===== src/rtl/nibble_add_sched.sv =====
`timescale 1ns/1ps
// Two-requester add/subtract unit that reuses one 4-bit ripple adder
// over NIBBLES cycles, with a round-robin grant and a one-cycle done.

module nibble_add_cell (
  input  logic [3:0] a,
  input  logic [3:0] b,
  input  logic       cin,
  output logic [3:0] sum,
  output logic       cout
);

  // Four chained full adders, carry rippling from bit 0 upward
  always_comb begin
    logic [4:0] c;
    c    = '0;
    sum  = '0;
    c[0] = cin;
    for (int i = 0; i < 4; i++) begin
      sum[i]   = a[i] ^ b[i] ^ c[i];
      c[i+1]   = (a[i] & b[i]) | (c[i] & (a[i] ^ b[i]));
    end
    cout = c[4];
  end

endmodule

module nibble_add_sched #(
  parameter int NIBBLES = 4
) (
  input  logic                 clk,
  input  logic                 rst_n,
  input  logic                 req0,
  input  logic                 req1,
  input  logic [4*NIBBLES-1:0] a0,
  input  logic [4*NIBBLES-1:0] b0,
  input  logic [4*NIBBLES-1:0] a1,
  input  logic [4*NIBBLES-1:0] b1,
  input  logic                 sub0,
  input  logic                 sub1,
  output logic                 gnt0,
  output logic                 gnt1,
  output logic                 busy,
  output logic                 done,
  output logic                 done_id,
  output logic [4*NIBBLES-1:0] result,
  output logic                 cout,
  output logic                 ovf
);

  localparam int W  = 4 * NIBBLES;
  localparam int KW = (NIBBLES > 1) ? $clog2(NIBBLES) : 1;
  localparam logic [KW-1:0] KLAST = KW'(NIBBLES - 1);

  typedef enum logic [1:0] {
    IDLE,
    CALC,
    DONE
  } state_t;

  state_t         state_q, state_d;
  logic [KW-1:0]  k_q, k_d;
  logic           carry_q, carry_d;
  logic           last_q, last_d;
  logic           id_q, id_d;
  logic [W-1:0]   a_q, a_d;
  logic [W-1:0]   b_q, b_d;
  logic [W-1:0]   stage_q, stage_d;
  logic [W-1:0]   result_q, result_d;
  logic           cout_q, cout_d;
  logic           ovf_q, ovf_d;
  logic           done_id_q, done_id_d;

  logic           idle;
  logic           pick1;
  logic           sub_sel;
  logic [3:0]     an, bn, nsum;
  logic           ncout;

  // Round-robin grant: on a tie, serve the requester not served last
  always_comb begin
    idle  = (state_q == IDLE) && rst_n;
    pick1 = req1 & (~req0 | ~last_q);
    gnt1  = idle & pick1;
    gnt0  = idle & req0 & ~pick1;
  end

  // Select the operand nibbles for the current step
  always_comb begin
    an = '0;
    bn = '0;
    for (int i = 0; i < NIBBLES; i++) begin
      if (k_q == KW'(i)) begin
        an = a_q[i*4 +: 4];
        bn = b_q[i*4 +: 4];
      end
    end
  end

  nibble_add_cell u_cell (
    .a    (an),
    .b    (bn),
    .cin  (carry_q),
    .sum  (nsum),
    .cout (ncout)
  );

  // Next-state, operand capture and per-nibble accumulation
  always_comb begin
    state_d   = state_q;
    k_d       = k_q;
    carry_d   = carry_q;
    last_d    = last_q;
    id_d      = id_q;
    a_d       = a_q;
    b_d       = b_q;
    stage_d   = stage_q;
    result_d  = result_q;
    cout_d    = cout_q;
    ovf_d     = ovf_q;
    done_id_d = done_id_q;
    sub_sel   = 1'b0;
    unique case (state_q)
      IDLE: begin
        if (gnt0 | gnt1) begin
          sub_sel = gnt1 ? sub1 : sub0;
          a_d     = gnt1 ? a1 : a0;
          b_d     = (gnt1 ? b1 : b0) ^ {W{sub_sel}};
          id_d    = gnt1;
          last_d  = gnt1;
          carry_d = sub_sel;
          k_d     = '0;
          state_d = CALC;
        end
      end
      CALC: begin
        for (int i = 0; i < NIBBLES; i++) begin
          if (k_q == KW'(i)) stage_d[i*4 +: 4] = nsum;
        end
        carry_d = ncout;
        k_d     = k_q + 1'b1;
        if (k_q == KLAST) begin
          k_d       = '0;
          result_d  = stage_d;
          cout_d    = ncout;
          ovf_d     = (a_q[W-1] == b_q[W-1]) & (nsum[3] != a_q[W-1]);
          done_id_d = id_q;
          state_d   = DONE;
        end
      end
      DONE: state_d = IDLE;
      default: state_d = IDLE;
    endcase
  end

  // State and datapath registers
  always_ff @(posedge clk or negedge rst_n) begin
    if (!rst_n) begin
      state_q   <= IDLE;
      k_q       <= '0;
      carry_q   <= 1'b0;
      last_q    <= 1'b1;
      id_q      <= 1'b0;
      a_q       <= '0;
      b_q       <= '0;
      stage_q   <= '0;
      result_q  <= '0;
      cout_q    <= 1'b0;
      ovf_q     <= 1'b0;
      done_id_q <= 1'b0;
    end else begin
      state_q   <= state_d;
      k_q       <= k_d;
      carry_q   <= carry_d;
      last_q    <= last_d;
      id_q      <= id_d;
      a_q       <= a_d;
      b_q       <= b_d;
      stage_q   <= stage_d;
      result_q  <= result_d;
      cout_q    <= cout_d;
      ovf_q     <= ovf_d;
      done_id_q <= done_id_d;
    end
  end

  // Status and result outputs
  always_comb begin
    busy    = (state_q != IDLE);
    done    = (state_q == DONE);
    result  = result_q;
    cout    = cout_q;
    ovf     = ovf_q;
    done_id = done_id_q;
  end

endmodule


===== config.mk =====
export PLATFORM = asap7
export DESIGN_NAME = nibble_add_sched
export DESIGN_NICKNAME = d
export VERILOG_FILES = /design/src/rtl/nibble_add_sched.sv
export SDC_FILE = /design/constraint.sdc
export NUM_CORES = 1
export LEC_CHECK = 0
export BUFFER_PORTS_ARGS = -buffer_cell BUFx3_ASAP7_75t_R
export CAP_MARGIN = 0
export CORE_UTILIZATION = 47
export CORNER = BC
export DETAILED_ROUTE_END_ITERATION = 16
export PLACE_DENSITY = 0.73
export SYNTH_ARGS = -nofsm -noshare
export SYNTH_HDL_FRONTEND = slang
export SYNTH_SLANG_ARGS = --single-unit

===== constraint.sdc =====
# times in ps, capacitances in fF
create_clock -name clk -period 340 [get_ports clk]
set_input_delay 51 -clock clk [delete_from_list [all_inputs] [get_ports clk]]
set_output_delay 51 -clock clk [all_outputs]
set_load 2 [all_outputs]

# After elaboration in Yosys (flattened, before gate mapping)
# Index checks and enable logic that the tools add are counted.
# totals
word_cells	85
input_bits	70
ff_bits	74
romBits	0
output_inout_bits	23
ramBits	0
latch_bits	0
n_memories	0
# op_classes
n_mux	23
multipliers	0
shifts	0
n_eq_ne	9
n_lt_le_gt_ge	0
bitwise	31
addsub	1
n_reduce_logical	9
div_mod_pow	0
# op_table
op	n
4-bit 2-to-1 mux	12
16-bit 2-to-1 mux	2
16-bit XOR	1
1-bit bitwise AND	13
2-bit 2-to-1 mux	4
2-bit case mux with 2 select lines	2
2-bit AND reduction	4
1-bit XOR	8
2-bit == test (second input constant)	3
1-bit OR	6
2-bit by 1-bit == test with 1-bit output (second input constant)	2
2-bit logical NOT	2
2-bit nonzero test	2
1-bit inverter	3
2-bit by 1-bit adder with 2-bit output (second input constant)	1
1-bit 2-to-1 mux	2
2-bit by 1-bit inequality test with 1-bit output (second input constant)	1
2-bit inequality test (second input constant)	1
1-bit case mux with 2 select lines	1
1-bit == test	1
1-bit logical AND	1
1-bit inequality test	1

# Longest topological paths before layout
# Gate-level depths: netlist (run 1).
# depth
ltp_word	15
mapped_depth	16
depth_no_buf	14

# By module
# Synthesis (run 1) repeated with hierarchy kept, for this count alone.
# unflattened
cells_unflattened	413
hier_area_um2	61.017
# modules_own_cells
module	area_each_um2	seq_area_each_um2	cells_each	instances
nibble_add_sched	59.618	26.536	401	1
nibble_add_cell	1.400	0.000	12	1

# Worst setup path after synthesis (run 1)
# Ideal clock, no wire load.
# synth_path
kind	reg2reg
start	register k_q[0]
end	register ovf_q (netlist: ovf)
required_ps	325.3
n_path_buf	2
t_arrival_ps	345.6
path_slack_ps	-20.2
setup_time_ps	14.7
synth_period_minus_slack_ps	360.2
stages_incl_launch_ff	17
cell_sequence	DFFASRHQNx1 -> BUFx3 -> INVx1 -> BUFx2 -> OA211x2 -> AO21x1 -> FAx1 -> INVx1 -> FAx1 -> INVx1 -> FAx1 -> INVx1 -> FAx1 -> INVx1 -> AND3x1 -> OR3x1 -> OA21x2
# synth_between
elab_chain_len	15
elab_cells_between_ends	29
cone_classes	eq/ne: 4; mux: 8; bitwise: 15; reduce/logical: 2
# synth_lines
item	line	source
start, declared	62	logic [KW-1:0] k_q, k_d;
start signal, assigned	173	k_q <= k_d;
2-bit logical NOT	93	if (k_q == KW'(i)) begin
4-bit 2-to-1 mux (4 in a row)	93	
1-bit XOR	21	c[i+1] = (a[i] & b[i]) | (c[i] & (a[i] ^ b[i]));
1-bit bitwise AND	21	
1-bit OR	21	
1-bit bitwise AND	21	
1-bit OR	21	
1-bit bitwise AND	21	
1-bit OR	21	
1-bit XOR	20	sum[i] = a[i] ^ b[i] ^ c[i];
1-bit inequality test	146	ovf_d = (a_q[W-1] == b_q[W-1]) & (nsum[3] != a_q[W-1]);
1-bit bitwise AND	146	
end signal, assigned	182	ovf_q <= ovf_d;
end, declared	71	logic ovf_q, ovf_d;
# Parallel ways exist; a longest one is shown, timed or not.
# A chain may end at the register's enable or synchronous reset.

# Worst setup path in the final report (run 1)
# layout_path
start	register state_q[1]
end	output port gnt1
# layout_between
elab_chain_len	3
# layout_lines
item	line	source
start, declared	61	state_t state_q, state_d;
start signal, assigned	172	state_q <= state_d;
2-bit logical NOT	82	idle = (state_q == IDLE) && rst_n;
1-bit logical AND	82	
1-bit bitwise AND	84	gnt1 = idle & pick1;
end, declared	42	output logic gnt1,
# No other way between the ends.

==> summary.md, run 1 <==
* worst relative slew slack: 0.470
* clock insertion delay at the later pin of the skew report: 47 ps
* path category of the worst min-delay check: in -> reg
* number of buffers inserted during clock tree synthesis: 9
* DPL Wire Length: 884 microns
* initial detailed-routing violation count: 112
* minimum clock period after layout: 330 ps
* post-synthesis instance total: 415
* Clock Tree Buf Depth: 2
* M4 capacity usage during global routing: 0.0290
* width of the chip: 13.4 microns
* CTS H-tree lvls: 3
* Period Utilization, post-route: 0.971
* area of the mapped netlist: 61.0 sq um
* maxcap violations: 0
* Max IR drop VDD: 7.36 mV
* Crit Path Class: reg -> out
* outcome: completed
* Syn. warnings: 1
* number of primary I/O pins: 93
* vias in the first global route: 4,134
* area of combinational cells with multiple inputs: 29.3 sq um
* initial core utilization: 0.486
* antenna cell count: 0
* final core utilization: 0.595
* actual slew at the worst max-slew pin: 170 ps
* clock-pin slew on the worst setup and hold paths: 19 ps
* achievable clock frequency: 3.03 GHz
* global route overflow: 0
* sequential fraction of the synthesis area: 0.435
* area growth from synthesis to layout: 22.4%
* CTS Hold Bufs: 0
* busiest layer in global routing: M2
* vias post-DR: 4,166
* GR Util M3: 0.162
* unique cell type count in the Yosys netlist: 32
* final hold violation count: 0
* count of clock tree sinks: 70
* clock root buffer master: BUFx4_ASAP7_75t_R
* total routing resource utilization after global routing: 0.0807
* sort of element at the end of the critical path: primary output
* total leakage power: 41.7 nW
* RePlAce Congestion: 0.566
* Power per Cell Area: 28,400 nW/um^2
* clock tree from TritonCTS: done
* RSZ-0062 raised after global routing: yes
* M2 capacity usage during global routing: 0.169
* Post-route DRC: 0
* 1st-pass router iterations: 4
* setup slack, reg-to-reg: 10 ps
* signal arrival time at the worst endpoint: 279 ps
* port bufs: 92
* number of instances in the placed design: 640
* overall die height: 13.4 microns
* area of all sequential standard cells: 26.5 sq um
* Final Max Tran Viols: 0
* area of the die: 179 sq um
* synthesized area per cell: 0.147 sq um
* final-layout fill cell count: 634
* sum of routed wire length over all layers: 1.14 mm
* Hold Slack: 14.9 ps
* flip-flop and latch count after synthesis: 70
* wire length per cell after detailed routing: 1.73 microns
* ANT nets after route: 0
* number of nets in the layout: 645
* share of cells above drive strength 1: 0.450
* number of failing setup endpoints in the final timing report: 0
* first-pass GRT wire length: 1.86 mm
* CP max FO: 26
* pin count of the biggest net entering global routing: 72
* startpoint kind of the worst setup timing path: register
* placeable core region: 126 sq um
* detail-routed via count per cell: 6.33
* number of placement rows: 41
* CP required: 289 ps
* Worst Skew: 3.55 ps
* non-filler cells, final: 658
per-stage QoR:
stage | setup TNS [ps] | worst slack [ps] | area, sq um | power (mW)
3_3_place_gp | 0 | 11.9 | 72.6 | 1.87
6_report | 0 | 9.82 | 74.7 | 2.12
5_1_grt | -6.83 | -6.83 | 74.7 | 2.20
2_1_floorplan | -3.45 | -3.45 | 64.3 | 1.66
3_5_place_dp | 0 | 3.53 | 72.6 | 1.88
4_1_cts | 0 | 0.736 | 74.5 | 2.12
state kept, by name, summed over array words and instances, names as in the netlist:
name	flops
a_q	16
b_q	16
carry_q	1
cout	1
done_id	1
id_q	1
k_q	2
last_q	1
ovf	1
result	16
stage_q	12
state_q	2
cells in the final DEF, fill, tap and decap left out, types with 5 or more instances in the layout:
| cell | netlist | routed |
|---|---|---|
| OAI21x1_ASAP7_75t_R | 8 | 8 |
| XNOR2x2_ASAP7_75t_R | 16 | 16 |
| AOI22x1_ASAP7_75t_R | 16 | 16 |
| OR2x2_ASAP7_75t_R | 8 | 8 |
| XOR2x2_ASAP7_75t_R | 16 | 16 |
| NOR2x1_ASAP7_75t_R | 17 | 17 |
| NAND2x1_ASAP7_75t_R | 30 | 30 |
| OA21x2_ASAP7_75t_R | 54 | 54 |
| OR3x1_ASAP7_75t_R | 17 | 17 |
| AND2x2_ASAP7_75t_R | 25 | 25 |
| TIEHIx1_ASAP7_75t_R | 1 | 70 |
| OA211x2_ASAP7_75t_R | 10 | 10 |
| AO21x1_ASAP7_75t_R | 15 | 15 |
| INVx1_ASAP7_75t_R | 45 | 44 |
| AND3x1_ASAP7_75t_R | 5 | 5 |
| BUFx3_ASAP7_75t_R | 5 | 106 |
| DFFASRHQNx1_ASAP7_75t_R | 70 | 70 |
| BUFx4_ASAP7_75t_R | 0 | 9 |
| AOI21x1_ASAP7_75t_R | 12 | 12 |
area by class of cell:
class | count | share of cell area
clock buffers | 13 | 0.0226
clock inverters | 3 | 0.00371
inverters | 48 | 0.0299
multi-input cells | 266 | 0.392
flip-flops and latches | 70 | 0.355
well taps | 82 | 0.0320
tie cells | 70 | 0.0410
repair buffers | 106 | 0.124
cell families (layout without fill, tap and decap cells):
logic type	Yosys count	after routing	synth area share
DFF	70	70	0.435
other	1	70	0.000717
adders and majority gates	4	4	0.0134
xor gates and xnor gates	32	32	0.0841
and+or+nand+nor	113	113	0.169
AOI/OAI and AO/OA	117	117	0.213
buffers and inverters	78	170	0.0853
critical path, stage by stage, from the launching register on:
cell,delay [ps]
DFFASRHQNx1_ASAP7_75t_R,74
NAND3x2_ASAP7_75t_R,28
AO211x2_ASAP7_75t_R,45
INVx3_ASAP7_75t_R,41
BUFx3_ASAP7_75t_R,27
where the power goes:
group	switching, mW	internal, mW
Sequential	0.123	0.551
Clock	0.114	0.132
Combinational	0.578	0.625
Total	0.815	1.31
per-layer routing:
layer | up-vias | routed length [microns] | part of all wire
M5 | 0 | 59 | 0.052
M3 | 242 | 576 | 0.51
M1 | 1588 | - | -
M2 | 2274 | 396 | 0.35
M6 | 0 | 0 | 0
M4 | 62 | 108 | 0.095
M7 | - | 0 | 0
final timing paths:
kind                                   startpoint                  end  cells after the start
setup / recovery           state_q[1]$_DFFE_PN0P_                 gnt1                      4
hold / removal                              a1[6]   a_q[6]$_DFFE_PN0P_                      2
setup reg to reg               k_q[1]$_DFFE_PN0P_      ovf$_DFFE_PN0P_                     15
hold reg to reg                  id_q$_DFFE_PN0P_     id_q$_DFFE_PN0P_                      1
max in group asynchronous                   rst_n   last_q$_DFFE_PN1P_                      2
min in group asynchronous                   rst_n  b_q[13]$_DFFE_PN0P_                      2
what timing repair did:
action                                 in CTS  in global routing
gates resized for setup                     0                  1
setup buffers                               0                  2
setup endpoints to repair                   0                  3
endpoints found under the hold margin       0                  0
cells in the mapped netlist, drive strengths merged:
master	count	area, sq um
XNOR2	16	2.57
INV	48	2.19
NAND3	1	0.292
FA	4	0.816
BUF	30	3.02
AND2	25	2.19
OR3	17	1.49
AND4	5	0.525
OR2	8	0.700
OA211	10	1.17
AND3	5	0.437
AOI22	16	2.33
AO211	1	0.233
AO22	1	0.131
AOI21	12	1.40
TIEHI	1	0.0437
AO21	15	1.31
NOR2	17	1.49
OA21	54	5.51
OAI21	8	0.933
XOR2	16	2.57
DFFASRHQN	70	26.5
NAND2	31	2.77
OR4	4	0.408
(Power assumes the default switching activity.)
==> inputs of run 2 (changes only) <==
--- a/config.mk
+++ b/config.mk
@@ -11,6 +11,7 @@
 export CORNER = BC
 export DETAILED_ROUTE_END_ITERATION = 16
 export PLACE_DENSITY = 0.73
+export REMOVE_ABC_BUFFERS = 1
 export SYNTH_ARGS = -nofsm -noshare
 export SYNTH_HDL_FRONTEND = slang
 export SYNTH_SLANG_ARGS = --single-unit
==> run 2 against run 1 <==
Net effect:
- die area did not move
- non-clock buffer count rose by 2
- critical path type is now reg -> reg
- fmax rose by 1.7%
- largest power group unchanged
- register-to-register slack improved by 5 ps
- flip-flop and latch count did not move
- critical endpoint is now ovf$_DFFE_PN0P_
- design area fell by 0.18%
- final cell count rose by 0.30%
==> summary.md, run 2 (synthesis results as in run 1) <==
* Final Max Tran Viols: 0, unchanged
* number of nets in the layout: 647, was 645
* worst relative slew slack: 0.669, was 0.470
* first-pass GRT wire length: 1.83 mm, was 1.86 mm
* placement-stage cell area: 72.9 sq um, was 72.6 sq um
* overall die height: 13.4 microns, unchanged
* Flop pwr share: 0.320, was 0.317
* Max IR drop VDD: 6.89 mV, was 7.36 mV
* Final Instance Area: 74.6 sq um, was 74.7 sq um
* power after layout: 2.09 mW, was 2.12 mW
* Power per Cell Area: 28,000 nW/um^2, was 28,400 nW/um^2
* vias in the first global route: 3,887, was 4,134
* commonest cells after routing, fill and taps aside: BUFx3_ASAP7_75t_R (106), DFFASRHQNx1_ASAP7_75t_R (70), TIEHIx1_ASAP7_75t_R (70), unchanged
* number of placement rows: 41, unchanged
* path category of the worst min-delay check: in -> reg, unchanged
* detail-routed via count per cell: 6.23, was 6.33
* total routed wire length on the M2 layer: 430 microns, was 396 microns
* minimum clock period after layout: 325 ps, was 330 ps
* DPL Wire Length: 869 microns, was 884 microns
* Clock Tree Buf Depth: 2, unchanged
* area of all sequential standard cells: 26.5 sq um, unchanged
* relative contribution of combinational cells to total power: 0.581, was 0.567
* number of buffers inserted during clock tree synthesis: 9, unchanged
* count of clock tree sinks: 70, unchanged
* area of combinational cells with multiple inputs: 29.3 sq um, unchanged
* width of the chip: 13.4 microns, unchanged
* internal power: 1.28 mW, was 1.31 mW
* number of primary I/O pins: 93, unchanged
* achievable clock frequency: 3.08 GHz, was 3.03 GHz
* signal arrival time at the worst endpoint: 357 ps, was 279 ps
* Crit Path Class: reg -> reg, was reg -> out
* RePlAce Congestion: 0.585, was 0.566
* final hold violation count: 0, unchanged
* CP required: 373 ps, was 289 ps
* total leakage power: 41.5 nW, was 41.7 nW
* RSZ-0062 raised after global routing: no, was yes
* Sw Share: 0.386, was 0.384
* pin count of the biggest net entering global routing: 72, unchanged
* number of instances in the placed design: 643, was 640
* Post-route DRC: 0, unchanged
* commonest non-fill, non-tap cell in the layout: BUFx3_ASAP7_75t_R, unchanged
* M3 Wirelength: 553 microns, was 576 microns
* actual slew at the worst max-slew pin: 106 ps, was 170 ps
* port bufs: 92, unchanged
* hold_sp: a1[9], was a1[6]
* sort of element at the end of the critical path: register, was primary output
* Gates resized, CTS repair: 0, unchanged
* number of failing setup endpoints in the final timing report: 0, unchanged
* area of the die: 179 sq um, unchanged
* Period Utilization, post-route: 0.955, was 0.971
* share of cells above drive strength 1: 0.450, about the same
* initial detailed-routing violation count: 102, was 112
* area growth from synthesis to layout: 22.2%, was 22.4%
* clock-pin slew on the worst setup and hold paths: 17 ps, was 19 ps
* clock root buffer master: BUFx4_ASAP7_75t_R, unchanged
* non-filler cells, final: 660, was 658
* global route overflow: 0, unchanged
* initial core utilization: 0.486, unchanged
* 1st-pass router iterations: 3, was 4
* Worst Skew: 3.06 ps, was 3.55 ps
* clock tree from TritonCTS: done, unchanged
* P_sw: 0.805 mW, was 0.815 mW
* antenna cell count: 0, unchanged
* CTS H-tree lvls: 3, unchanged
* placeable core region: 126 sq um, unchanged
* vias post-DR: 4,112, was 4,166
* wire length per cell after detailed routing: 1.72 microns, was 1.73 microns
* outcome: completed, unchanged
* clock insertion delay at the later pin of the skew report: 47 ps, about the same
* CP max FO: 11, was 26
* launch point of the worst reg-to-reg path: k_q[1]$_DFFE_PN0P_, unchanged
* ANT nets after route: 0, unchanged
* Worst Setup SP: k_q[1]$_DFFE_PN0P_, was state_q[1]$_DFFE_PN0P_
* final-layout fill cell count: 662, was 634
* startpoint kind of the worst setup timing path: register, unchanged
* sum of routed wire length over all layers: 1.13 mm, was 1.14 mm
* routed wire length on M4: 92 microns, was 108 microns
* maxcap violations: 0, unchanged
* total routing resource utilization after global routing: 0.0800, was 0.0807
* Clk network pwr share: 0.099, was 0.116
[run 2: cell types whose count changed in the layout (fill, tap and decap cells not counted), sizes merged]
cell and change:
BUF +2
[run 2: worst max-delay path, cell delays in order (launching register included)]
cell	delay [ps]
DFFASRHQNx1_ASAP7_75t_R	43
BUFx6f_ASAP7_75t_R	18
NAND2x1_ASAP7_75t_R	6
OA211x2_ASAP7_75t_R	25
AO21x1_ASAP7_75t_R	21
FAx1_ASAP7_75t_R	18
INVx1_ASAP7_75t_R	13
FAx1_ASAP7_75t_R	17
INVx1_ASAP7_75t_R	13
FAx1_ASAP7_75t_R	17
INVx1_ASAP7_75t_R	13
FAx1_ASAP7_75t_R	41
INVx1_ASAP7_75t_R	17
AND3x1_ASAP7_75t_R	19
OR3x1_ASAP7_75t_R	12
OA21x2_ASAP7_75t_R	16
[run 2: per-stage QoR]
stage          hold slack [ps]  setup TNS [ps]   util  worst slack, ps
2_1_floorplan             25.2            -558      -            -88.2
3_3_place_gp              39.4               0  0.580             5.31
3_5_place_dp              39.7           -2.98  0.580            -2.98
4_1_cts                   15.1               0  0.594             14.3
5_1_grt                   12.8               0  0.594            0.677
6_report                  15.7               0  0.594             15.4
[run 2: repair_timing]
item / 4_1_cts / 5_1_grt
hold buffers: 0 / 0
setup endpoints to repair: 1 / 0
setup buffers: 1 / 0
[run 2: path summary, 6_finish.rpt]
path	slack [ps]	cells after the start	endpoint
setup / recovery	15	15	ovf$_DFFE_PN0P_
hold / removal	16	2	a_q[9]$_DFFE_PN0P_
setup reg to reg	15	15	ovf$_DFFE_PN0P_
hold reg to reg	40	1	result[13]$_DFFE_PN0P_
max in group asynchronous	259	2	last_q$_DFFE_PN1P_
min in group asynchronous	24	2	result[1]$_DFFE_PN0P_
[run 2: metal layers]
metal  part of all wire  GRT usage
M5                0.049     0.0347
M7                    0          0
M6                    0          0
M4                0.081     0.0294
M2                 0.38      0.177
M3                 0.49      0.154
[run 2: layout make-up]
| type | instances | area share |
|---|---|---|
| multi-input cells | 266 | 0.392 |
| flip-flops and latches | 70 | 0.356 |
| repair buffers | 108 | 0.128 |
| tie cells | 70 | 0.0410 |
| well taps | 82 | 0.0321 |
| inverters | 48 | 0.0293 |
| clock buffers | 13 | 0.0184 |
| clock inverters | 3 | 0.00293 |
[run 2: power groups by stage]
| stage | clock (mW) | sequential, mW | combinational [mW] |
|---|---|---|---|
| floorplan | 0 | 0.692 | 0.900 |
| global placement | 0 | 0.682 | 1.19 |
| finish | 0.207 | 0.667 | 1.21 |
| global route | 0.221 | 0.676 | 1.26 |
| detailed placement | 0 | 0.682 | 1.20 |
| CTS | 0.208 | 0.668 | 1.22 |
